## config.mk

```make
export PLATFORM = asap7
export DESIGN_NAME = slot_timing_generator
export DESIGN_NICKNAME = d
export VERILOG_FILES = /design/src/rtl/slot_timing_generator.sv
export SDC_FILE = /design/constraint.sdc
export NUM_CORES = 1
export LEC_CHECK = 0
export CAP_MARGIN = 5
export CORE_MARGIN = 2.5
export CORE_UTILIZATION = 34
export CORNER = BC
export CTS_CLUSTER_SIZE = 8
export DETAILED_ROUTE_END_ITERATION = 16
export DONT_BUFFER_PORTS = 1
export GPL_ROUTABILITY_DRIVEN = 0
export PLACE_DENSITY = 0.59
export SETUP_SLACK_MARGIN = 15.0
export SLEW_MARGIN = 5
export SYNTH_ARGS = -nofsm -noshare
export SYNTH_HDL_FRONTEND = slang
export SYNTH_SLANG_ARGS = --single-unit
```

## constraint.sdc

```tcl
# times in ps, capacitances in fF
create_clock -name i_EMUCLK -period 355 [get_ports i_EMUCLK]
set_input_delay 17.75 -clock i_EMUCLK [delete_from_list [all_inputs] [get_ports i_EMUCLK]]
set_output_delay 17.75 -clock i_EMUCLK [all_outputs]
set_load 5 [all_outputs]
```

## src/rtl/slot_timing_generator.sv

```systemverilog
// Slot timing generator: phi1 prescaler, slot counter, decode taps
// and sample-hold strobes feeding every slot-synchronous pipeline.
module slot_timing_generator #(
    parameter int SLOTS    = 32,
    parameter int CHANNELS = 8,
    parameter int PRESCALE = 2,
    parameter int NTAPS    = 16,
    parameter int SH_DELAY = 5,
    localparam int CW  = $clog2(SLOTS),
    localparam int CHW = $clog2(CHANNELS),
    localparam int OPS = SLOTS / CHANNELS,
    localparam int OPW = (OPS > 1) ? $clog2(OPS) : 1
) (
    input  logic                i_EMUCLK,
    input  logic                i_RST,
    input  logic                i_phiM_PCEN_n,
    input  logic                i_FREEZE,
    input  logic [NTAPS*CW-1:0] i_TAP_VAL,
    input  logic [NTAPS*CW-1:0] i_TAP_MASK,
    output logic                o_MRST_n,
    output logic                o_phi1,
    output logic                o_phi1_PCEN_n,
    output logic                o_phi1_NCEN_n,
    output logic [CW-1:0]       o_SLOT,
    output logic [CHW-1:0]      o_CH,
    output logic [OPW-1:0]      o_OP,
    output logic [NTAPS-1:0]    o_TAP,
    output logic                o_SH1,
    output logic                o_SH2
);

    localparam int PW = $clog2(PRESCALE);
    localparam logic [PW-1:0] PH_LAST = PW'(PRESCALE - 1);
    localparam logic [PW-1:0] PH_NEG  = PW'(PRESCALE / 2 - 1);
    localparam logic [PW-1:0] PH_HALF = PW'(PRESCALE / 2);

    localparam logic [CW-1:0] Q1 = CW'(SLOTS / 4);
    localparam logic [CW-1:0] Q2 = CW'(SLOTS / 2);
    localparam logic [CW-1:0] Q3 = CW'(3 * SLOTS / 4);

    logic [PW-1:0]       phase;
    logic                phim;
    logic                ncen;
    logic                pcen;
    logic                step;
    logic [CW-1:0]       slot;
    logic [CW-1:0]       slot_nxt;
    logic [NTAPS-1:0]    tap_hit;
    logic                sh1_win;
    logic                sh2_win;
    logic [SH_DELAY-1:0] sh1_chain;
    logic [SH_DELAY-1:0] sh2_chain;

    assign phim = ~i_phiM_PCEN_n;
    assign ncen = phim && (phase == PH_NEG);
    assign pcen = phim && (phase == PH_LAST);
    assign step = ncen && !i_FREEZE;

    assign o_phi1        = (phase < PH_HALF);
    assign o_phi1_PCEN_n = ~pcen;
    assign o_phi1_NCEN_n = ~ncen;

    always_ff @(posedge i_EMUCLK) begin
        if (i_RST) begin
            phase <= '0;
        end else if (phim) begin
            phase <= (phase == PH_LAST) ? '0 : phase + PW'(1);
        end
    end

    // Windows are decoded on the slot being entered, so the strobe
    // lands SH_DELAY slots after the window start on o_SLOT.
    assign slot_nxt = o_MRST_n ? slot + CW'(1) : slot;
    assign sh1_win  = (slot_nxt >= Q1) && (slot_nxt < Q2);
    assign sh2_win  = (slot_nxt >= Q3);

    always_comb begin
        tap_hit = '0;
        for (int i = 0; i < NTAPS; i++) begin
            tap_hit[i] = ((slot ^ i_TAP_VAL[i*CW +: CW])
                          & i_TAP_MASK[i*CW +: CW]) == '0;
        end
    end

    always_ff @(posedge i_EMUCLK) begin
        if (i_RST) begin
            o_MRST_n  <= 1'b0;
            slot      <= '0;
            o_TAP     <= '0;
            sh1_chain <= '0;
            sh2_chain <= '0;
            o_SH1     <= 1'b0;
            o_SH2     <= 1'b0;
        end else begin
            if (ncen) begin
                o_MRST_n <= 1'b1;
            end
            if (step) begin
                slot      <= slot_nxt;
                o_TAP     <= tap_hit;
                sh1_chain <= (sh1_chain << 1) | SH_DELAY'(sh1_win);
                sh2_chain <= (sh2_chain << 1) | SH_DELAY'(sh2_win);
                o_SH1     <= sh1_chain[SH_DELAY-1] & o_MRST_n;
                o_SH2     <= sh2_chain[SH_DELAY-1] & o_MRST_n;
            end
        end
    end

    assign o_SLOT = slot;
    assign o_CH   = slot[CHW-1:0];

    generate
        if (OPS > 1) begin : g_op
            assign o_OP = slot[CW-1:CHW];
        end else begin : g_op_none
            assign o_OP = 1'b0;
        end
    endgenerate

endmodule

```

* Yosys cells after proc, flatten, opt, wreduce, memory -nomap -nowiden *
Cells that the tools add are included.
Widths: inputs -> output; s select.

word-level totals
  register bits = 35
  input bits = 164
  output and inout bits = 32
  word-level logic and storage cells = 77

cells by class
  add/subtract/negate cells = 2
  $lt $le $gt $ge = 4
  mux-type cells = 2
  bitwise gates (word level) = 40
  reductions and logical operators = 21

operator list
  cell                 number
  $and 5x5->5          16
  $logic_not 5->1      16
  $xor 5x5->5          16
  $or 5x1->5           2
  $add 5x1->5 const B  1
  $ge 5x4->1 const B   1
  $ge 5x5->1 const B   1
  $lt 5x5->1 const B   1
  $mux 5               1
  $logic_and 1x1->1    4
  $not 1->1            4
  $and 1x1->1          2
  $add 1x1->1 const B  1
  $logic_not 1->1      1
  $lt 1x1->1 const B   1
  $mux 1               1

* Logic depth before layout (Yosys ltp) *
Gate-level depths: netlist of run 1.

  depth in word-level cells = 5
  gate-level depth with buffers = 6
  depth with buffers taken out = 4

* Worst setup path before layout of run 1 *
Ideal clock, no wire load.

  path type = register -> register
  from = register phase
  to = register o_TAP[0]
  setup time = 15.4 ps
  arrival = 166.8 ps
  data required time = 339.6 ps
  slack = 172.8 ps
  stages on the path, launching flop included = 6
  period minus slack after synthesis = 182.2 ps
  path through = DFFHQNx1 INVx1 OR3x1 BUFx2 OR4x1 NAND2x1

between the ends
  cells in the longest elaborated chain, start to end = 3

RTL lines
  element                 line  source
  from (decl)             41    logic [PW-1:0] phase;
  from (signal assigned)  67    phase <= (phase == PH_LAST) ? '0 : phase + PW'(1);
  $not 1->1               55    assign ncen = phim && (phase == PH_NEG);
  $logic_and 1x1->1       55
  $logic_and 1x1->1       57    assign step = ncen && !i_FREEZE;
  to (signal assigned)    100   o_TAP <= tap_hit;
  to (decl)               27    output logic [NTAPS-1:0] o_TAP,

No other way between the ends.
A chain may end at the register's enable or synchronous reset.

* Worst setup path after layout of run 1 *
  from = register phase
  to = register o_TAP[10]

The elaborated chain is that of the path after synthesis.

==> results of run 1 <==
## state kept, by name, indices dropped and copies added (netlist names)
| register | flops |
|---|---|
| o_SH2 | 1 |
| phase | 1 |
| o_TAP | 16 |
| o_SH1 | 1 |
| o_MRST_n | 1 |
| sh1_chain | 5 |
| o_SLOT | 5 |
| sh2_chain | 5 |
## worst max-delay path, stage by stage, from the launching register on
cell and delay, ps:
DFFHQNx1 63, INVx1 24, OR3x1 87, OR4x1 45, BUFx2 15, NAND2x1 8
## kinds of logic after synthesis
family	Yosys count	share of synthesized area (%)
AO/OA/AOI/OAI	48	15.83
XOR/XNOR	83	31.93
buffers and inverters	58	11.00
flip-flops	35	23.98
AND/OR/NAND/NOR	79	17.27
## how the worst min path moves through the flow
stage | start | to | slack (ps) | cells past startpoint
floorplan | i_phiM_PCEN_n | phase$_SDFFE_PP0N_ | 21 | 2
global placement | i_RST | phase$_SDFFE_PP0N_ | 17 | 1
detailed placement | i_RST | phase$_SDFFE_PP0N_ | 17 | 1
finish | i_phiM_PCEN_n | o_SLOT[4]$_SDFFE_PP0P_ | 0.6 | 3
global route | i_phiM_PCEN_n | o_SLOT[4]$_SDFFE_PP0P_ | 0.4 | 3
CTS | i_phiM_PCEN_n | o_SLOT[4]$_SDFFE_PP0P_ | 0.1 | 3
## where the power goes
part,switching [W],internal [W],total (W)
clock network,0.0000575,0.0000565,0.000114
logic,0.0000346,0.0000557,0.0000902
registers,0.00000493,0.000156,0.000161
## cell type report
class                   count  area (um2)
clock buffers               6      0.7436
clock inverters             2      0.1750
fillers                   566       73.13
inverters                  32       1.400
multi-input cells         210       27.67
flip-flops and latches     35       10.21
well taps                  80       2.333
repair buffers             60       4.476
## per-layer routing
layer / up-vias / wire (um) / GRT usage, %
M7: - / 0 / 0
M6: 0 / 0 / 0
M5: 0 / 183 / 4.872
M4: 115 / 326 / 7.841
M3: 310 / 466 / 8.928
M2: 1491 / 369 / 8.619
M1: 1091 / - / -
## cells in the final DEF, fill, tap and decap left out
cell type and n:
INVx3 1, INVx5 1, AO222x2 16, OR5x1 2, AND2x2 1, NAND2x2 1, OA211x2 8, XNOR2x1 19
OR4x1 18, OR3x1 21, BUFx12 1, OR2x2 3, AOI21x1 6, XNOR2x2 64, INVx1 32, AO21x1 1
AND2x4 1, NAND2x1 28, OAI21x1 1, DFFHQNx1 35, BUFx2 53, BUFx4 5, BUFx3 7, AND3x1 4
AO22x1 16
## metrics by stage
step                setup slack, ps  hold WS [ps]  instance area [um2]
floorplan                     172.8         20.61                42.56
global placement              106.6         16.76                42.22
detailed placement            105.5         17.24                42.22
CTS                           98.98        0.1102                47.01
global route                  86.79        0.4253                47.01
finish                        95.57        0.6437                47.01
## repair_timing
action / 4_1_cts / 5_1_grt
setup buffers: 0 / 0
hold endpoints to repair: 23 / 0
endpoints found under the setup margin: 0 / 0
hold buffers: 53 / 0
==> out/metrics.cfg, run 1 <==
[status]
status=completed

[drt]
via_count=3007
drcViolationCount=0
routed_via_density=7.075
ant_nets=0
first_pass_iters=3
routedWlPerCell_um=3.167
drt_iter0_drc=101
finalWirelength_um=1346

[run]
cap_violations=0

[grt]
grt_pass1_vias=3086
grt_pass1_wl_um=1862
overflow=0
grt_max_degree=39
grt_util_all_layers_pct=5.918

[clock_network]
clkSinkCount=35
numCtsBuffers=5
path_clk_slew_ps=18
post_cts_resized=0
cts_htree_levels=2
cts_buffer_depth=2
clock_latency_ps=42
cts_root_buf=BUFx4
cts_tree=built

[critical_path]
cp_data_arrival_time_ps=294
r2r_slack_ps=96
worstReg2RegEnd=o_TAP[10]$_SDFFE_PP0P_
required_ps=389
reg2reg_from=phase$_SDFFE_PP0N_
endpoint=o_TAP[10]$_SDFFE_PP0P_
start_kind=flip-flop
ff2ff_path_depth=5
crit_start=phase$_SDFFE_PP0N_
end_kind=flip-flop
critPathKind=flip-flop to flip-flop
cp_max_fo=30

[cells_and_area]
n_antenna_cell=0
areaGrowthSynthToFinish_pct=10.45
utilization_pct=39.13
nets=508
instances_no_fill=425
drive_above_1_share_pct=46.96

[timing]
rsz0062_at_grt=false
period_minus_slack_ps=259.4
tns_ps=0
relSlewSlack_pct=46.16
fin_skew_ps=2.449
worst_slew_pin_slew_ps=172.3
setup_violations=0
fmax_mhz=3855
final-hold-violation-count=0
drv_slew=0
fin_crit_sh_pct=73.08

[synthesis]
synth_common_cells=64 x XNOR2x2, 35 x DFFHQNx1, 32 x INVx1
synth_cells=303
syn_avg_cell_area_um2=0.1405
synth_seq_area_share_pct=23.98
synth_most_common_cell=XNOR2x2
synth_top_area_share_pct=24.12
synth.ff_latch_count=35
syn_nets=467
ys_warn_count=1
synth_top_cell_by_area=XNOR2x2
ys.flop_type=DFFHQNx1
synth.top_cells.by_area=XNOR2x2 24%, DFFHQNx1 24%, XNOR2x1 7.8%
syn_area_um2=42.56
async_reset_ff_share_pct=0
yosysUniqueCellTypes=24

[placed_design]
placement.io_buffers=0
dpl.hpwl_um=1093
place_inst=364

[floorplanning]
num_rows=40
boundaryPins=196
die_y_um=16.19
initial_core_util_pct=35.42
die-area_um2=262.1
die_w_um=16.19
core_region_area_um2=120.1

[pwr]
vdd_ir_drop_max_v=0.004302
fin_total_pwr_w=0.0003650
powerDensity_mw_per_mm2=7765
leakage_nw=30.91

[worst_hold_path]
hold_class=input port to flip-flop

No activity file was read; power rests on OpenSTA's default activity.
==> inputs of run 2 (changes only) <==
==> constraint.sdc (replaced) <==
# times in ps, capacitances in fF
create_clock -name i_EMUCLK -period 250 [get_ports i_EMUCLK]
set_input_delay 12.5 -clock i_EMUCLK [delete_from_list [all_inputs] [get_ports i_EMUCLK]]
set_output_delay 12.5 -clock i_EMUCLK [all_outputs]
set_load 5 [all_outputs]
==> run 2 against run 1 <==
Against the previous run:
- final cell count rose by 4.9%
- clock skew about the same
- fmax increased by 16%
- register-to-register slack worse by 70 ps
- sequential share of layout area down 0.75 points
- critical endpoint is now o_TAP[9]$_SDFFE_PP0P_
==> out/metrics.cfg, run 2 (synthesized netlist as in run 1, its figures left out) <==
[timing]
fin_crit_sh_pct=89.71
tns_ps=0
fin_skew_ps=2.409
period_minus_slack_ps=224.3
worst_slew_pin_slew_ps=122.8
final-hold-violation-count=0
drv_slew=0
rsz0062_at_grt=false
fmax_mhz=4459
setup_violations=0
relSlewSlack_pct=61.61
layout_setup_ws_ps=25.73

[pwr]
clkPwrFrac_pct=31.0
leakage_nw=32.73
powerDensity_mw_per_mm2=10740
p_int_w=0.0003837
p_sw_share_pct=26.64
p_sw_w=0.0001393
pwr-share-seq_pct=43.5
vdd_ir_drop_max_v=0.004484
combPwrFrac_pct=25.5

[clock_network]
clock_latency_ps=42
cts_tree=built
cts_root_buf=BUFx4
cts_buffer_depth=2
clkSinkCount=35
postCtsSetupBuffers=0
path_clk_slew_ps=18
cts-hold-fix-buffers=66
cts_htree_levels=2
post_cts_resized=0
numCtsBuffers=5

[critical_path]
reg2reg_from=o_SLOT[2]$_SDFFE_PP0P_
ff2ff_path_depth=8
start_kind=flip-flop
worstReg2RegEnd=o_TAP[9]$_SDFFE_PP0P_
r2r_slack_ps=26
required_ps=286
cp_data_arrival_time_ps=260
crit_start=o_SLOT[2]$_SDFFE_PP0P_
cp_max_fo=19
end_kind=flip-flop
endpoint=o_TAP[9]$_SDFFE_PP0P_
critPathKind=flip-flop to flip-flop

[floorplanning]
die_y_um=16.19
die_w_um=16.19
boundaryPins=196
core_region_area_um2=120.1
initial_core_util_pct=35.42
num_rows=40
die-area_um2=262.1

[drt]
routedWlPerCell_um=3.029
finalWirelength_um=1351
via_count=3095
routed_via_density=6.939
drt_iter0_drc=44
ant_nets=0
first_pass_iters=2
drcViolationCount=0

[worst_hold_path]
hold_class=input port to flip-flop

[placed_design]
place_area_um2=42.89
placement.io_buffers=0
dpl.hpwl_um=1103
dpl_worst_slack_ps=53.82
place_inst=371

[status]
status=completed

[cells_and_area]
nets=529
areaGrowthSynthToFinish_pct=14.42
largest_register_ffs=16
final_cell_mix=67 x BUFx2, 64 x XNOR2x2, 35 x DFFHQNx1
fillers=604
instances_no_fill=446
final_common_cell=BUFx2
top_register=o_TAP
design_area_um2=48.70
drive_above_1_share_pct=50.00
n_antenna_cell=0

[grt]
grt_pass1_vias=3298
grt_pass1_wl_um=1910
grt_max_degree=40
overflow=0
grt_util_all_layers_pct=6.030

[run]
cap_violations=0

-- run 2: area by class of cell --
cell class,instances,area [um2],area share (%)
Clock buffer,6,0.7436,1.527
Clock inverter,2,0.1750,0.3593
Inverter,32,1.400,2.874
Multi-Input combinational cell,210,27.67,56.83
Sequential cell,35,10.21,20.96
Tap cell,80,2.333,4.790
Timing Repair Buffer,81,6.167,12.66
-- run 2: power by group through the flow --
stage                     logic [W]  registers, W  clock network [W]
after floorplan            0.000108      0.000235                  0
after global placement     0.000107      0.000235                  0
after detailed placement   0.000108      0.000236                  0
after CTS                  0.000133      0.000228           0.000165
after global routing       0.000139      0.000228           0.000172
final                      0.000133      0.000228           0.000162
-- run 2: metal layers --
layer | routed length (um) | vias up | GRT usage (%) | part of all wire [%]
M6 | 0 | 0 | 0 | 0
M3 | 482 | 295 | 9.745 | 36
M5 | 191 | 0 | 5.086 | 14
M4 | 313 | 109 | 7.544 | 23
M7 | 0 | - | 0 | 0
M2 | 364 | 1561 | 8.326 | 27
M1 | - | 1130 | - | -
-- run 2: through the flow --
step	hold WS, ps	utilization, %	power (W)
after detailed placement	11.25	35.70	0.0003434
final	0.7311	40.53	0.0005231
after floorplan	15.36	-	0.0003430
after CTS	0.08016	40.47	0.0005267
after global routing	0.3817	40.53	0.0005388
after global placement	11.13	35.70	0.0003426
-- run 2: how the worst min path moves through the flow --
stage	startpoint	to	depth (start not counted)
finish	i_FREEZE	o_SLOT[3]$_SDFFE_PP0P_	4
global route	i_TAP_MASK[59]	o_TAP[11]$_SDFFE_PP0P_	4
CTS	i_FREEZE	o_SLOT[3]$_SDFFE_PP0P_	4
detailed placement	i_RST	phase$_SDFFE_PP0N_	1
global placement	i_RST	phase$_SDFFE_PP0N_	1
floorplan	i_phiM_PCEN_n	phase$_SDFFE_PP0N_	2
-- run 2: critical path: stages, from the launching register on --
cell	delay [ps]
DFFHQNx1	37
BUFx3	34
XNOR2x2	33
AO222x2	30
BUFx2	14
OR4x1	25
BUFx2	15
NAND2x1	8
BUFx2	13
==> inputs of run 3 (changes only) <==
--- a/config.mk
+++ b/config.mk
@@ -9,6 +9,7 @@
 export CORE_MARGIN = 2.5
 export CORE_UTILIZATION = 34
 export CORNER = BC
+export CTS_BUF_LIST = BUFx8_ASAP7_75t_R
 export CTS_CLUSTER_SIZE = 8
 export DETAILED_ROUTE_END_ITERATION = 16
 export DONT_BUFFER_PORTS = 1
==> run 3 against run 2 <==
Against the previous run:
- die area unchanged
- combinational power is 3% lower
- hold slack gained 1.3 ps
- non-clock buffer count fell by 15
- via count decreased by 2.5%
==> out/metrics.cfg, run 3 (synthesized netlist as in run 1, its figures left out) <==
[floorplanning]
boundaryPins=196
num_rows=40
die-area_um2=262.1
initial_core_util_pct=35.42
die_y_um=16.19
die_w_um=16.19
core_region_area_um2=120.1

[worst_hold_path]
hold_class=input port to flip-flop
whs_path_depth=2

[placed_design]
placement.io_buffers=0
place_inst=371
dpl.hpwl_um=1103

[clock_network]
cts_buffer_depth=2
cts_root_buf=BUFx8
cts_tree=built
cts_htree_levels=2
path_clk_slew_ps=12
numCtsBuffers=5
clock_latency_ps=36
clkSinkCount=35

[critical_path]
cp_top_family=buffers and inverters
critPathMostFrequentCell=BUFx2
required_ps=279
start_kind=flip-flop
reg2reg_from=o_SLOT[2]$_SDFFE_PP0P_
end_kind=flip-flop
path_buf_inv=3
crit_start=o_SLOT[2]$_SDFFE_PP0P_
critPathSlowestCell=DFFHQNx1
crit_chain=BUFx3, XNOR2x2, AO222x2, BUFx2, OR4x1, BUFx2, NAND2x1
endpoint=o_TAP[9]$_SDFFE_PP0P_
ff2ff_path_depth=7
crit_cells=7
cp_max_fo=19
worstReg2RegEnd=o_TAP[9]$_SDFFE_PP0P_
r2r_slack_ps=40
slowest_delay_ps=36
critPathKind=flip-flop to flip-flop
cp_data_arrival_time_ps=240

[grt]
grt_pass1_wl_um=1891
grt_max_degree=39
grt_pass1_vias=3192
grt_util_all_layers_pct=5.989
overflow=0

[cells_and_area]
n_antenna_cell=0
final-seq-area_um2=10.21
drive_above_1_share_pct=47.86
fillers=604
largest_register_ffs=16
areaGrowthSynthToFinish_pct=12.30
final_common_cell=XNOR2x2
top_register=o_TAP
final_cell_mix=64 x XNOR2x2, 52 x BUFx2, 35 x DFFHQNx1
instances_no_fill=431
multi_input_area_um2=27.67
nets=514

[drt]
routed_via_density=7.002
drcViolationCount=0
finalWirelength_um=1345
routedWlPerCell_um=3.121
via_count=3018
ant_nets=0
first_pass_iters=3
drt_iter0_drc=41

[timing]
worst_slew_pin_slew_ps=120.7
fin_crit_sh_pct=84.15
drv_slew=0
final-hold-violation-count=0
setup_violations=0
fin_skew_ps=1.720
rsz0062_at_grt=false
period_minus_slack_ps=210.4
tns_ps=0
relSlewSlack_pct=62.27
fmax_mhz=4754

[run]
cap_violations=0

[pwr]
powerDensity_mw_per_mm2=11300
vdd_ir_drop_max_v=0.005461
leakage_nw=31.99

[status]
status=completed

run 3: changes by cell type in the layout (fill, tap and decap cells not counted):
| cell | previous run | this run |
|---|---|---|
| BUFx12 | 1 | 0 |
| BUFx2 | 67 | 52 |
| BUFx4 | 5 | 0 |
| BUFx8 | 0 | 5 |
| INVx2 | 0 | 1 |
run 3: worst min-delay path by stage:
stage                              from                     end
after floorplan           i_phiM_PCEN_n      phase$_SDFFE_PP0N_
after CTS                         i_RST  o_SLOT[2]$_SDFFE_PP0P_
after global routing              i_RST  o_SLOT[0]$_SDFFE_PP0P_
after global placement            i_RST      phase$_SDFFE_PP0N_
final                             i_RST  o_SLOT[0]$_SDFFE_PP0P_
after detailed placement          i_RST      phase$_SDFFE_PP0N_
run 3: where the power goes:
part           total, W  internal [W]  switching (W)  leakage [nW]
combinational  0.000129     0.0000793      0.0000498          25.3
sequential     0.000229      0.000223     0.00000625          5.74
clock          0.000182     0.0000971      0.0000848         0.924
run 3: worst register-to-register path, stage delays in order, from the launching register on:
cell,delay (ps)
DFFHQNx1,36
BUFx3,34
XNOR2x2,42
AO222x2,30
BUFx2,14
OR4x1,25
BUFx2,15
NAND2x1,8
run 3: final cells by class:
type                            count  area share [%]
Multi-Input combinational cell    210           57.90
Sequential cell                    35           21.35
Timing Repair Buffer               66           10.62
Tap cell                           80           4.881
Inverter                           32           2.929
Clock buffer                        5           1.830
Clock inverter                      3          0.4881
run 3: metrics by stage:
step	total power (W)	hold slack (ps)	util, %	area [um2]	setup slack (ps)
after floorplan	0.0003430	15.36	-	42.56	67.82
after global placement	0.0003426	11.13	35.70	42.89	54.08
after detailed placement	0.0003434	11.25	35.70	42.89	53.82
after CTS	0.0005446	0.4225	39.78	47.79	40.78
after global routing	0.0005570	2.456	39.78	47.79	34.50
final	0.0005401	2.011	39.78	47.79	39.63
run 3: per-layer routing:
layer	wire [um]	track usage [%]	share of wire [%]
M5	194	5.163	14
M7	0	0	0
M6	0	0	0
M3	472	9.472	35
M4	314	7.648	23
M2	363	8.273	27
run 3: repair_timing:
| action | 4_1_cts | 5_1_grt |
|---|---|---|
| setup buffers | 0 | 0 |
| endpoints found under the setup margin | 0 | 0 |
| hold buffers | 52 | 0 |
| hold endpoints to repair | 23 | 0 |
| gates resized for setup | 0 | 0 |
